===== config.mk =====
export PLATFORM = asap7
export DESIGN_NAME = rr_reg_write_arbiter_flat
export DESIGN_NICKNAME = d
export VERILOG_FILES = /design/src/rtl/rr_reg_write_arbiter_if.sv /design/src/rtl/rr_reg_write_arbiter.sv /design/src/flat_wrapper.sv
export SDC_FILE = /design/constraint.sdc
export NUM_CORES = 1
export LEC_CHECK = 0
export ABC_AREA = 1
export ABC_CLOCK_PERIOD_IN_PS = 390
export BUFFER_PORTS_ARGS = -buffer_cell BUFx3_ASAP7_75t_R
export CAP_MARGIN = 15
export CORE_MARGIN = 1
export CORE_UTILIZATION = 54
export CORNER = TC
export DETAILED_ROUTE_END_ITERATION = 7
export PLACE_DENSITY = 0.85
export SLEW_MARGIN = 20
export SYNTH_ARGS = -nofsm -noshare
export SYNTH_HDL_FRONTEND = slang
export SYNTH_SLANG_ARGS = --single-unit

===== constraint.sdc =====
# times in ps, capacitances in fF
create_clock -name clk -period 390 [get_ports clk]
set_clock_uncertainty 15 [all_clocks]
set_input_delay 58.5 -clock clk [delete_from_list [all_inputs] [get_ports clk]]
set_output_delay 58.5 -clock clk [all_outputs]
set_load 2 [all_outputs]

===== src/rtl/rr_reg_write_arbiter_if.sv =====
// Bundle of the request/grant handshake and the shared register view
// exchanged between client blocks and rr_reg_write_arbiter.
// master: the client side (drives requests and data).
// slave : the arbiter side (drives grant, write strobe, register, counter).
interface rr_reg_write_arbiter_if #(
    parameter int NREQ  = 4,
    parameter int WIDTH = 8,
    parameter int CNT_W = 16
);
    logic [NREQ-1:0]       req;
    logic [NREQ*WIDTH-1:0] wdata;
    logic [NREQ-1:0]       gnt;
    logic                  wr_en;
    logic [WIDTH-1:0]      q;
    logic [CNT_W-1:0]      wcount;

    modport master (
        output req,
        output wdata,
        input  gnt,
        input  wr_en,
        input  q,
        input  wcount
    );

    modport slave (
        input  req,
        input  wdata,
        output gnt,
        output wr_en,
        output q,
        output wcount
    );
endinterface


===== src/rtl/rr_reg_write_arbiter.sv =====
// Round-robin arbiter in front of a single shared enabled register.
// Each cycle at most one eligible requester wins; its data is written into
// the shared register and a one-hot grant is raised for the following cycle
// as the acknowledge. A port granted last cycle is masked out for one cycle
// so registered clients can drop req without causing a double write.
// All outputs come straight from flops; there is no input-to-output path.
module rr_reg_write_arbiter #(
    parameter int NREQ  = 4,
    parameter int WIDTH = 8,
    parameter int CNT_W = 16
) (
    input  logic                 clk,
    input  logic                 reset,
    rr_reg_write_arbiter_if.slave bus
);
    localparam int PTR_W = (NREQ > 1) ? $clog2(NREQ) : 1;

    // Registered state
    logic [NREQ-1:0]  gnt_reg;
    logic             wr_en_reg;
    logic [WIDTH-1:0] q_reg;
    logic [CNT_W-1:0] wcount_reg;
    logic [PTR_W-1:0] ptr_reg;

    // Combinational arbitration results
    logic [NREQ-1:0]  elig;
    logic             win_found;
    logic [PTR_W-1:0] win_idx;
    logic [PTR_W-1:0] cand_idx;
    int               cand;
    logic [NREQ-1:0]  gnt_next;
    logic [PTR_W-1:0] ptr_next;
    logic [WIDTH-1:0] win_data;

    // Per-requester data slices
    logic [WIDTH-1:0] wdata_arr [NREQ];

    genvar gi;
    generate
        for (gi = 0; gi < NREQ; gi++) begin : g_unpack
            assign wdata_arr[gi] = bus.wdata[gi*WIDTH +: WIDTH];
        end
    endgenerate

    // The previous grant doubles as the mask: last cycle's winner sits out.
    assign elig = bus.req & ~gnt_reg;

    // Search elig starting at ptr, ascending with wrap-around; first hit wins.
    always_comb begin
        win_found = 1'b0;
        win_idx   = '0;
        cand      = 0;
        cand_idx  = '0;
        for (int k = 0; k < NREQ; k++) begin
            if (!win_found) begin
                if (int'(ptr_reg) + k < NREQ) begin
                    cand = int'(ptr_reg) + k;
                end else begin
                    cand = int'(ptr_reg) + k - NREQ;
                end
                cand_idx = PTR_W'(cand);
                if (elig[cand_idx]) begin
                    win_found = 1'b1;
                    win_idx   = cand_idx;
                end
            end
        end
    end

    // One-hot decode of the winner for the next grant.
    generate
        for (gi = 0; gi < NREQ; gi++) begin : g_onehot
            assign gnt_next[gi] = win_found && (win_idx == PTR_W'(gi));
        end
    endgenerate

    // Pointer moves to the port just after the winner, wrapping at NREQ.
    always_comb begin
        if (win_idx == PTR_W'(NREQ - 1)) begin
            ptr_next = '0;
        end else begin
            ptr_next = win_idx + PTR_W'(1);
        end
    end

    assign win_data = wdata_arr[win_idx];

    // Commit the winning write, update grant/strobe, pointer and counter.
    always_ff @(posedge clk) begin
        if (reset) begin
            gnt_reg    <= '0;
            wr_en_reg  <= 1'b0;
            q_reg      <= '0;
            wcount_reg <= '0;
            ptr_reg    <= '0;
        end else begin
            gnt_reg   <= gnt_next;
            wr_en_reg <= win_found;
            if (win_found) begin
                q_reg      <= win_data;
                ptr_reg    <= ptr_next;
                wcount_reg <= wcount_reg + CNT_W'(1);
            end
        end
    end

    assign bus.gnt    = gnt_reg;
    assign bus.wr_en  = wr_en_reg;
    assign bus.q      = q_reg;
    assign bus.wcount = wcount_reg;

endmodule


===== src/flat_wrapper.sv =====
// flat-port wrapper written by rule: the top's interface ports become plain ports
module rr_reg_write_arbiter_flat 
#(
    parameter int NREQ  = 4,
    parameter int WIDTH = 8,
    parameter int CNT_W = 16
)
  (clk, reset, bus_req, bus_wdata, bus_gnt, bus_wr_en, bus_q, bus_wcount);
  rr_reg_write_arbiter_if #(.NREQ(NREQ), .WIDTH(WIDTH), .CNT_W(CNT_W)) bus_i ();
  input  logic clk;
  input  logic reset;
  input wire logic [$bits(bus_i.req)-1:0] bus_req;
  input wire logic [$bits(bus_i.wdata)-1:0] bus_wdata;
  output wire logic [$bits(bus_i.gnt)-1:0] bus_gnt;
  output wire logic [$bits(bus_i.wr_en)-1:0] bus_wr_en;
  output wire logic [$bits(bus_i.q)-1:0] bus_q;
  output wire logic [$bits(bus_i.wcount)-1:0] bus_wcount;
  assign bus_i.req = bus_req;
  assign bus_i.wdata = bus_wdata;
  assign bus_gnt = bus_i.gnt;
  assign bus_wr_en = bus_i.wr_en;
  assign bus_q = bus_i.q;
  assign bus_wcount = bus_i.wcount;
  rr_reg_write_arbiter #(.NREQ(NREQ), .WIDTH(WIDTH), .CNT_W(CNT_W)) u_core (.clk(clk), .reset(reset), .bus(bus_i));
endmodule

==> results of run 1 <==
==> worst max-delay path by stage <==
stage	startpoint	end	slack, ps	depth (start not counted)
after detailed placement	u_core.ptr_reg[0]$_SDFFE_PP0P_	u_core.bus.q[7]$_SDFFE_PP0P_	-1	14
after global placement	u_core.ptr_reg[0]$_SDFFE_PP0P_	u_core.bus.q[2]$_SDFFE_PP0P_	13	14
after global routing	u_core.ptr_reg[0]$_SDFFE_PP0P_	u_core.bus.q[5]$_SDFFE_PP0P_	0.1	14
after CTS	u_core.ptr_reg[0]$_SDFFE_PP0P_	u_core.bus.q[7]$_SDFFE_PP0P_	0.6	14
final	u_core.ptr_reg[0]$_SDFFE_PP0P_	u_core.bus.q[1]$_SDFFE_PP0P_	17	14
after floorplan	u_core.ptr_reg[0]$_SDFFE_PP0P_	u_core.bus.q[0]$_SDFFE_PP0P_	34	14
==> kinds of logic (layout without fill, tap and decap cells) <==
| family | Yosys count | after routing | synth area share (%) |
|---|---|---|---|
| buffers and inverters | 61 | 132 | 11.30 |
| and+or+nand+nor | 97 | 97 | 29.42 |
| AOI/OAI and AO/OA | 90 | 90 | 29.99 |
| xor gates and xnor gates | 4 | 4 | 2.023 |
| DFF | 31 | 31 | 27.26 |
==> metrics by stage <==
step | utilization [%] | setup WS (ps)
detailed placement | 67.68 | -1.042
finish | 69.94 | 16.80
global placement | 67.68 | 12.58
CTS | 69.35 | 0.6209
floorplan | - | 33.81
global route | 69.94 | 0.1334
==> worst register-to-register path: cells and delay by family, from the launching register on <==
| family | cells | stage delay, ps |
|---|---|---|
| buffers and inverters | 4 | 98 |
| AOI/OAI and AO/OA | 5 | 96 |
| and+or+nand+nor | 5 | 95 |
| DFF | 1 | 58 |
==> cell type report <==
cell class                      count  area share (%)
Tap cell                           56           3.972
Clock buffer                        8           2.376
Multi-Input combinational cell    191           49.54
Inverter                           48           5.319
Timing Repair Buffer               76           16.81
Sequential cell                    31           21.99
==> power groups by stage <==
stage	Sequential (mW)	Combinational, mW	Clock (mW)
detailed placement	0.148	0.518	0
floorplan	0.144	0.480	0
finish	0.143	0.537	0.0776
global placement	0.147	0.513	0
CTS	0.143	0.519	0.0783
global route	0.144	0.564	0.0809
==> placed cells by master (no fill, tap or decap), types with 3 or more instances in the layout <==
cell,n
OAI21x1,27
NOR2x2,4
NAND2x2,12
AND3x1,16
NOR2x1,22
INVx1,44
DFFHQNx1,31
AO21x1,17
OR3x1,4
BUFx6f,4
OA21x2,6
AOI21x1,39
OR4x1,5
AND2x2,4
BUFx3,71
NAND2x1,25
BUFx10,3
NAND3x1,3
BUFx2,5
==> layer usage <==
| metal | share of wire, % | vias to the layer above | wire length [um] |
|---|---|---|---|
| M7 | 0 | - | 0 |
| M6 | 0 | 0 | 0 |
| M5 | 3.9 | 0 | 25 |
| M4 | 12 | 35 | 74 |
| M3 | 49 | 145 | 316 |
| M2 | 35 | 1349 | 226 |
| M1 | - | 1052 | - |
==> timing repair <==
action,CTS,global route
resized for setup,0,1
endpoints found under the setup margin,0,8
setup buffers,0,3
==> results.yml, run 1 <==
yosys:
  syn-num-nets: 321
  synthTopCellsByArea: "DFFHQNx1, AOI21x1, OAI21x1"
  syn_area_per_cell_sq_um: 0.1172
  async_flop_share_pct: 0
  ys_ff_latch: 31
  yosys.area.top_type: "DFFHQNx1"
  syn_inst: 283
  synth_common_cells: "INVx1, AOI21x1, DFFHQNx1"
  yosysWarnings: 1
  synth.distinct_cells: 27
  syn_area_sq_um: 33.16
  yosysTopAreaCellShare_pct: 27.26
  synth_seq_area_share_pct: 27.26
  yosysMostFrequentCell: "INVx1"
  synth_ff_type: "DFFHQNx1"
timing:
  setup_tns_ps: 0
  setup-violations-final: 0
  maxSlewHeadroom_pct: 66.07
  fin_crit_sh_pct: 95.69
  period_needed_ps: 373.2
  fmax_mhz: 2680
  worst_pin_slew_ps: 108.6
  hold_ws_ps: 11.87
  rsz0062_at_grt: "no"
  drv_slew: 0
  finalHoldViolCount: 0
route:
  postRouteAntennaNets: 0
  via_per_inst: 6.295
  firstDrtPassIters: 2
  wl_per_cell_um: 1.568
  first_iter_violations: 41
  drc: 0
  vias: 2581
  finalWirelength_um: 643
cells_and_area:
  final_layout_size_suffix_gt1_share_pct: 33.05
  design_area_sq_um: 41.12
  multi_input_area_sq_um: 20.37
  register_area_sq_um: 9.040
  fill_cells: 343
  final_cells: 410
  fin_nets: 391
  synthToLayoutAreaGrowth_pct: 24.01
  largest_reg_flops: 16
  n_antenna_cell: 0
worst_setup_path:
  crit_path_top_delay_cell: "DFFHQNx1"
  cpPeakStageDelay_ps: 58
  crit_family: "buffers and inverters"
  path_class: "register to register"
  reg2reg_from: "u_core.ptr_reg[0]$_SDFFE_PP0P_"
  arrival_ps: 397
  rr_endpoint: "u_core.bus.q[1]$_SDFFE_PP0P_"
  critPathLaunchType: "register"
  crit_chain: "BUFx6f -> INVx3 -> AOI21x1 -> NOR2x2 -> NOR2x2 -> INVx2 -> NOR2x1 -> OAI21x1 -> AOI21x1 -> BUFx6f -> NAND2x1 -> AOI21x1 -> NOR2x1 -> AOI21x1"
  end_kind: "register"
  reg2regPathDepth: 14
  crit_fanout: 13
  path_buf_inv: 4
  critPathMostFrequentCell: "AOI21x1"
  r2r_slack_ps: 17
  cp_data_required_time_ps: 414
global_routing:
  grt_pass1_wl_mm: 1.095
  grt_max_degree: 34
  use_m3_pct: 17.39
  gr-total-overflow: 0
  grt.busiest_layer: "M3"
  gr-usage-m2_pct: 17.21
  use_m4_pct: 4.411
  grt_pass1_vias: 2571
  grt_usage_pct: 8.577
power:
  p_seq_share_pct: 18.9
  ir_worst_vdd_v: 0.006020
  power_mw: 0.7581
  switchingPower_mw: 0.3822
  pwr-share-comb_pct: 70.9
  netSwitchingFraction_pct: 50.42
  clkPwrFrac_pct: 10.2
  intPower_mw: 0.3759
  p_leak_nw: 36.62
  power_density_nw_per_um2: 18440
die:
  rows: 28
  fp.dieH_um: 9.835
  start_util_pct: 56.40
  num_io_pins: 67
  die_w_um: 9.835
  dieArea_sq_um: 96.73
  core_area_sq_um: 58.79
clock_tree:
  cts_tree: "built"
  root_buffer: "BUFx2"
  clk_pin_slew_ps: 31
  clockBufferDepth: 2
  holdBufCountCts: 0
  cts_buffers: 5
  clock_sinks: 31
  htreeDepth: 2
  clock_latency_ps: 51
job:
  cap_viol_max_count: 0
place:
  portBuffers: 66
  dp_cells: 399
  placed_area_sq_um: 39.79
  routabilityCongestion: 0.6044
  dp_hpwl_um: 516.3
status:
  outcome: "complete, no violations"
hold_path:
  hold_depth: 2
  hold_end: "u_core.bus.wcount[12]$_SDFFE_PP0P_"
  hold_path.class: "primary input to register"
  hold_path_startpoint: "reset"
(Power assumes the default switching activity.)
==> run 2, diff against run 1 <==
- ABC_CLOCK_PERIOD_IN_PS: 390 -> 420
- clock period: 390 -> 420 ps (I/O delays scaled with it)
==> run 2 against run 1 <==
  * Sequential share of layout area grew 0.40 points
  * Global-route usage barely moved
  * Total power shrank 12%
  * Register-to-register slack improved by 11 ps
  * Wire length fell by 0.78%
  * Largest cell class unchanged
  * Critical endpoint is now u_core.ptr_reg[1]$_SDFFE_PP0P_
  * Die area stayed put
  * Highest routed layer unchanged
  * Non-clock buffer count decreased by 5
  * Largest power group unchanged
  * Maximum frequency fell by 4.9%
  * Sequential power decreased by 6%
  * Cell count is 1.2% lower
  * Worst hold slack gained 5.1 ps
==> results.yml, run 2 (synthesized netlist as in run 1, its figures left out) <==
power:
  power_density_nw_per_um2: 16440
  p_leak_nw: 35.53
  ir_worst_vdd_v: 0.006489
timing:
  setup_ws_ps: 27.72
  fmax_mhz: 2549
  setup_tns_ps: 0
  maxSlewHeadroom_pct: 66.41
  fin_crit_sh_pct: 93.40
  worst_pin_slew_ps: 107.5
  finalHoldViolCount: 0
  period_needed_ps: 392.3
  rsz0062_at_grt: "no"
  drv_slew: 0
  setup-violations-final: 0
status:
  outcome: "complete, no violations"
clock_tree:
  cts_buffers: 5
  htreeDepth: 2
  holdBufCountCts: 0
  cts_resized: 0
  cts_tree: "built"
  clock_latency_ps: 50
  post_cts.repair.setup_buffers: 0
  clockBufferDepth: 2
  clock_sinks: 31
  root_buffer: "BUFx2"
  clk_pin_slew_ps: 31
route:
  drc: 0
  vias: 2573
  wl_m4_um: 71
  via_per_inst: 6.353
  firstDrtPassIters: 2
  wl_per_cell_um: 1.575
  wl_m2_um: 234
  wl_m3_um: 304
  finalWirelength_um: 638
  first_iter_violations: 50
  postRouteAntennaNets: 0
worst_setup_path:
  rr_endpoint: "u_core.ptr_reg[1]$_SDFFE_PP0P_"
  r2r_slack_ps: 28
  crit_chain: "BUFx6f -> INVx3 -> AOI21x1 -> NOR2x1 -> NOR2x2 -> INVx2 -> NOR2x1 -> OAI21x1 -> AOI21x1 -> BUFx6f -> INVx1 -> NAND2x1 -> AND3x2 -> NOR2x2"
  reg2regPathDepth: 14
  cp_data_required_time_ps: 455
  crit_path_top_delay_cell: "DFFHQNx1"
  path_buf_inv: 5
  end_kind: "register"
  critPathLaunchType: "register"
  arrival_ps: 427
  reg2reg_from: "u_core.ptr_reg[0]$_SDFFE_PP0P_"
  crit_fanout: 19
  path_class: "register to register"
  crit_family: "simple AND/OR/NAND/NOR gates"
  cpPeakStageDelay_ps: 57
die:
  num_io_pins: 67
  die_w_um: 9.835
  fp.dieH_um: 9.835
  start_util_pct: 56.40
  rows: 28
  dieArea_sq_um: 96.73
  core_area_sq_um: 58.79
cells_and_area:
  synthToLayoutAreaGrowth_pct: 21.77
  fin_nets: 386
  n_antenna_cell: 0
  final_cell_mix: "BUFx3, INVx1, AOI21x1"
  final_layout_size_suffix_gt1_share_pct: 32.09
  largest_reg_flops: 16
  post-route-util_pct: 68.68
  final_common_cell: "BUFx3"
  fill_cells: 317
place:
  dpl_worst_slack_ps: 34.94
  dp_hpwl_um: 522.1
  portBuffers: 66
  routabilityCongestion: 0.5731
global_routing:
  grt_max_degree: 34
  grt_pass1_vias: 2503
  grt_pass1_wl_mm: 1.089
  grt_usage_pct: 8.535
  gr-total-overflow: 0
hold_path:
  hold_path_startpoint: "reset"
  hold_end: "u_core.bus.wcount[12]$_SDFFE_PP0P_"
  hold_depth: 2
  hold_path.class: "primary input to register"
job:
  cap_viol_max_count: 0
## run 2: cell types whose count changed in the layout (fill, tap and decap cells not counted)
cell    before  now
INVx3        2    3
BUFx3       71   68
BUFx6f       4    3
BUFx10       3    1
## run 2: worst max path at each step
stage	from	endpoint	slack, ps	cells past startpoint
floorplan	u_core.ptr_reg[0]$_SDFFE_PP0P_	u_core.bus.q[0]$_SDFFE_PP0P_	64	14
global placement	u_core.ptr_reg[1]$_SDFFE_PP0P_	u_core.ptr_reg[1]$_SDFFE_PP0P_	44	11
detailed placement	u_core.ptr_reg[0]$_SDFFE_PP0P_	u_core.ptr_reg[1]$_SDFFE_PP0P_	35	14
CTS	u_core.ptr_reg[0]$_SDFFE_PP0P_	u_core.ptr_reg[1]$_SDFFE_PP0P_	32	14
global route	u_core.ptr_reg[0]$_SDFFE_PP0P_	u_core.ptr_reg[1]$_SDFFE_PP0P_	18	14
finish	u_core.ptr_reg[0]$_SDFFE_PP0P_	u_core.ptr_reg[1]$_SDFFE_PP0P_	28	14
## run 2: cell type report
cell class                      instances  area, sq um  area share [%]
Sequential cell                        31        9.040           22.39
Tap cell                               56        1.633           4.045
Clock buffer                            7       0.6853           1.697
Timing Repair Buffer                   71        6.386           15.82
Multi-Input combinational cell        191        20.37           50.45
Clock inverter                          1      0.07290          0.1806
Inverter                               48        2.187           5.417
## run 2: worst register-to-register path, stage by stage, from the launching register on
cell	delay (ps)
DFFHQNx1	57
BUFx6f	31
INVx3	22
AOI21x1	23
NOR2x1	26
NOR2x2	25
INVx2	13
NOR2x1	19
OAI21x1	17
AOI21x1	18
BUFx6f	35
INVx1	26
NAND2x1	21
AND3x2	34
NOR2x2	10
## run 2: routing by layer
metal	up-vias	share of wire, %	track usage [%]
M5	0	4.4	3.209
M1	1042	-	-
M7	-	0	0
M2	1337	37	17.34
M6	0	0	0
M4	37	11	4.120
M3	157	48	17.01
## run 2: stage by stage
step / hold WS [ps] / area (sq um) / cells / power, mW
3_5_place_dp: 47.56 / 39.61 / 397 / 0.6125
2_1_floorplan: 47.31 / 33.15 / 283 / 0.5789
3_3_place_gp: 46.01 / 39.61 / 397 / 0.6059
6_report: 17.00 / 40.37 / 405 / 0.6638
5_1_grt: 14.58 / 40.37 / 405 / 0.6915
4_1_cts: 16.58 / 40.37 / 405 / 0.6676
## run 2: report_power, final
group          total, mW  leakage, nW  internal, mW  switching (mW)
clock network     0.0578        0.861        0.0273          0.0305
logic              0.471         27.8         0.167           0.304
registers          0.135         6.91         0.120          0.0145
total              0.664         35.5         0.315           0.349
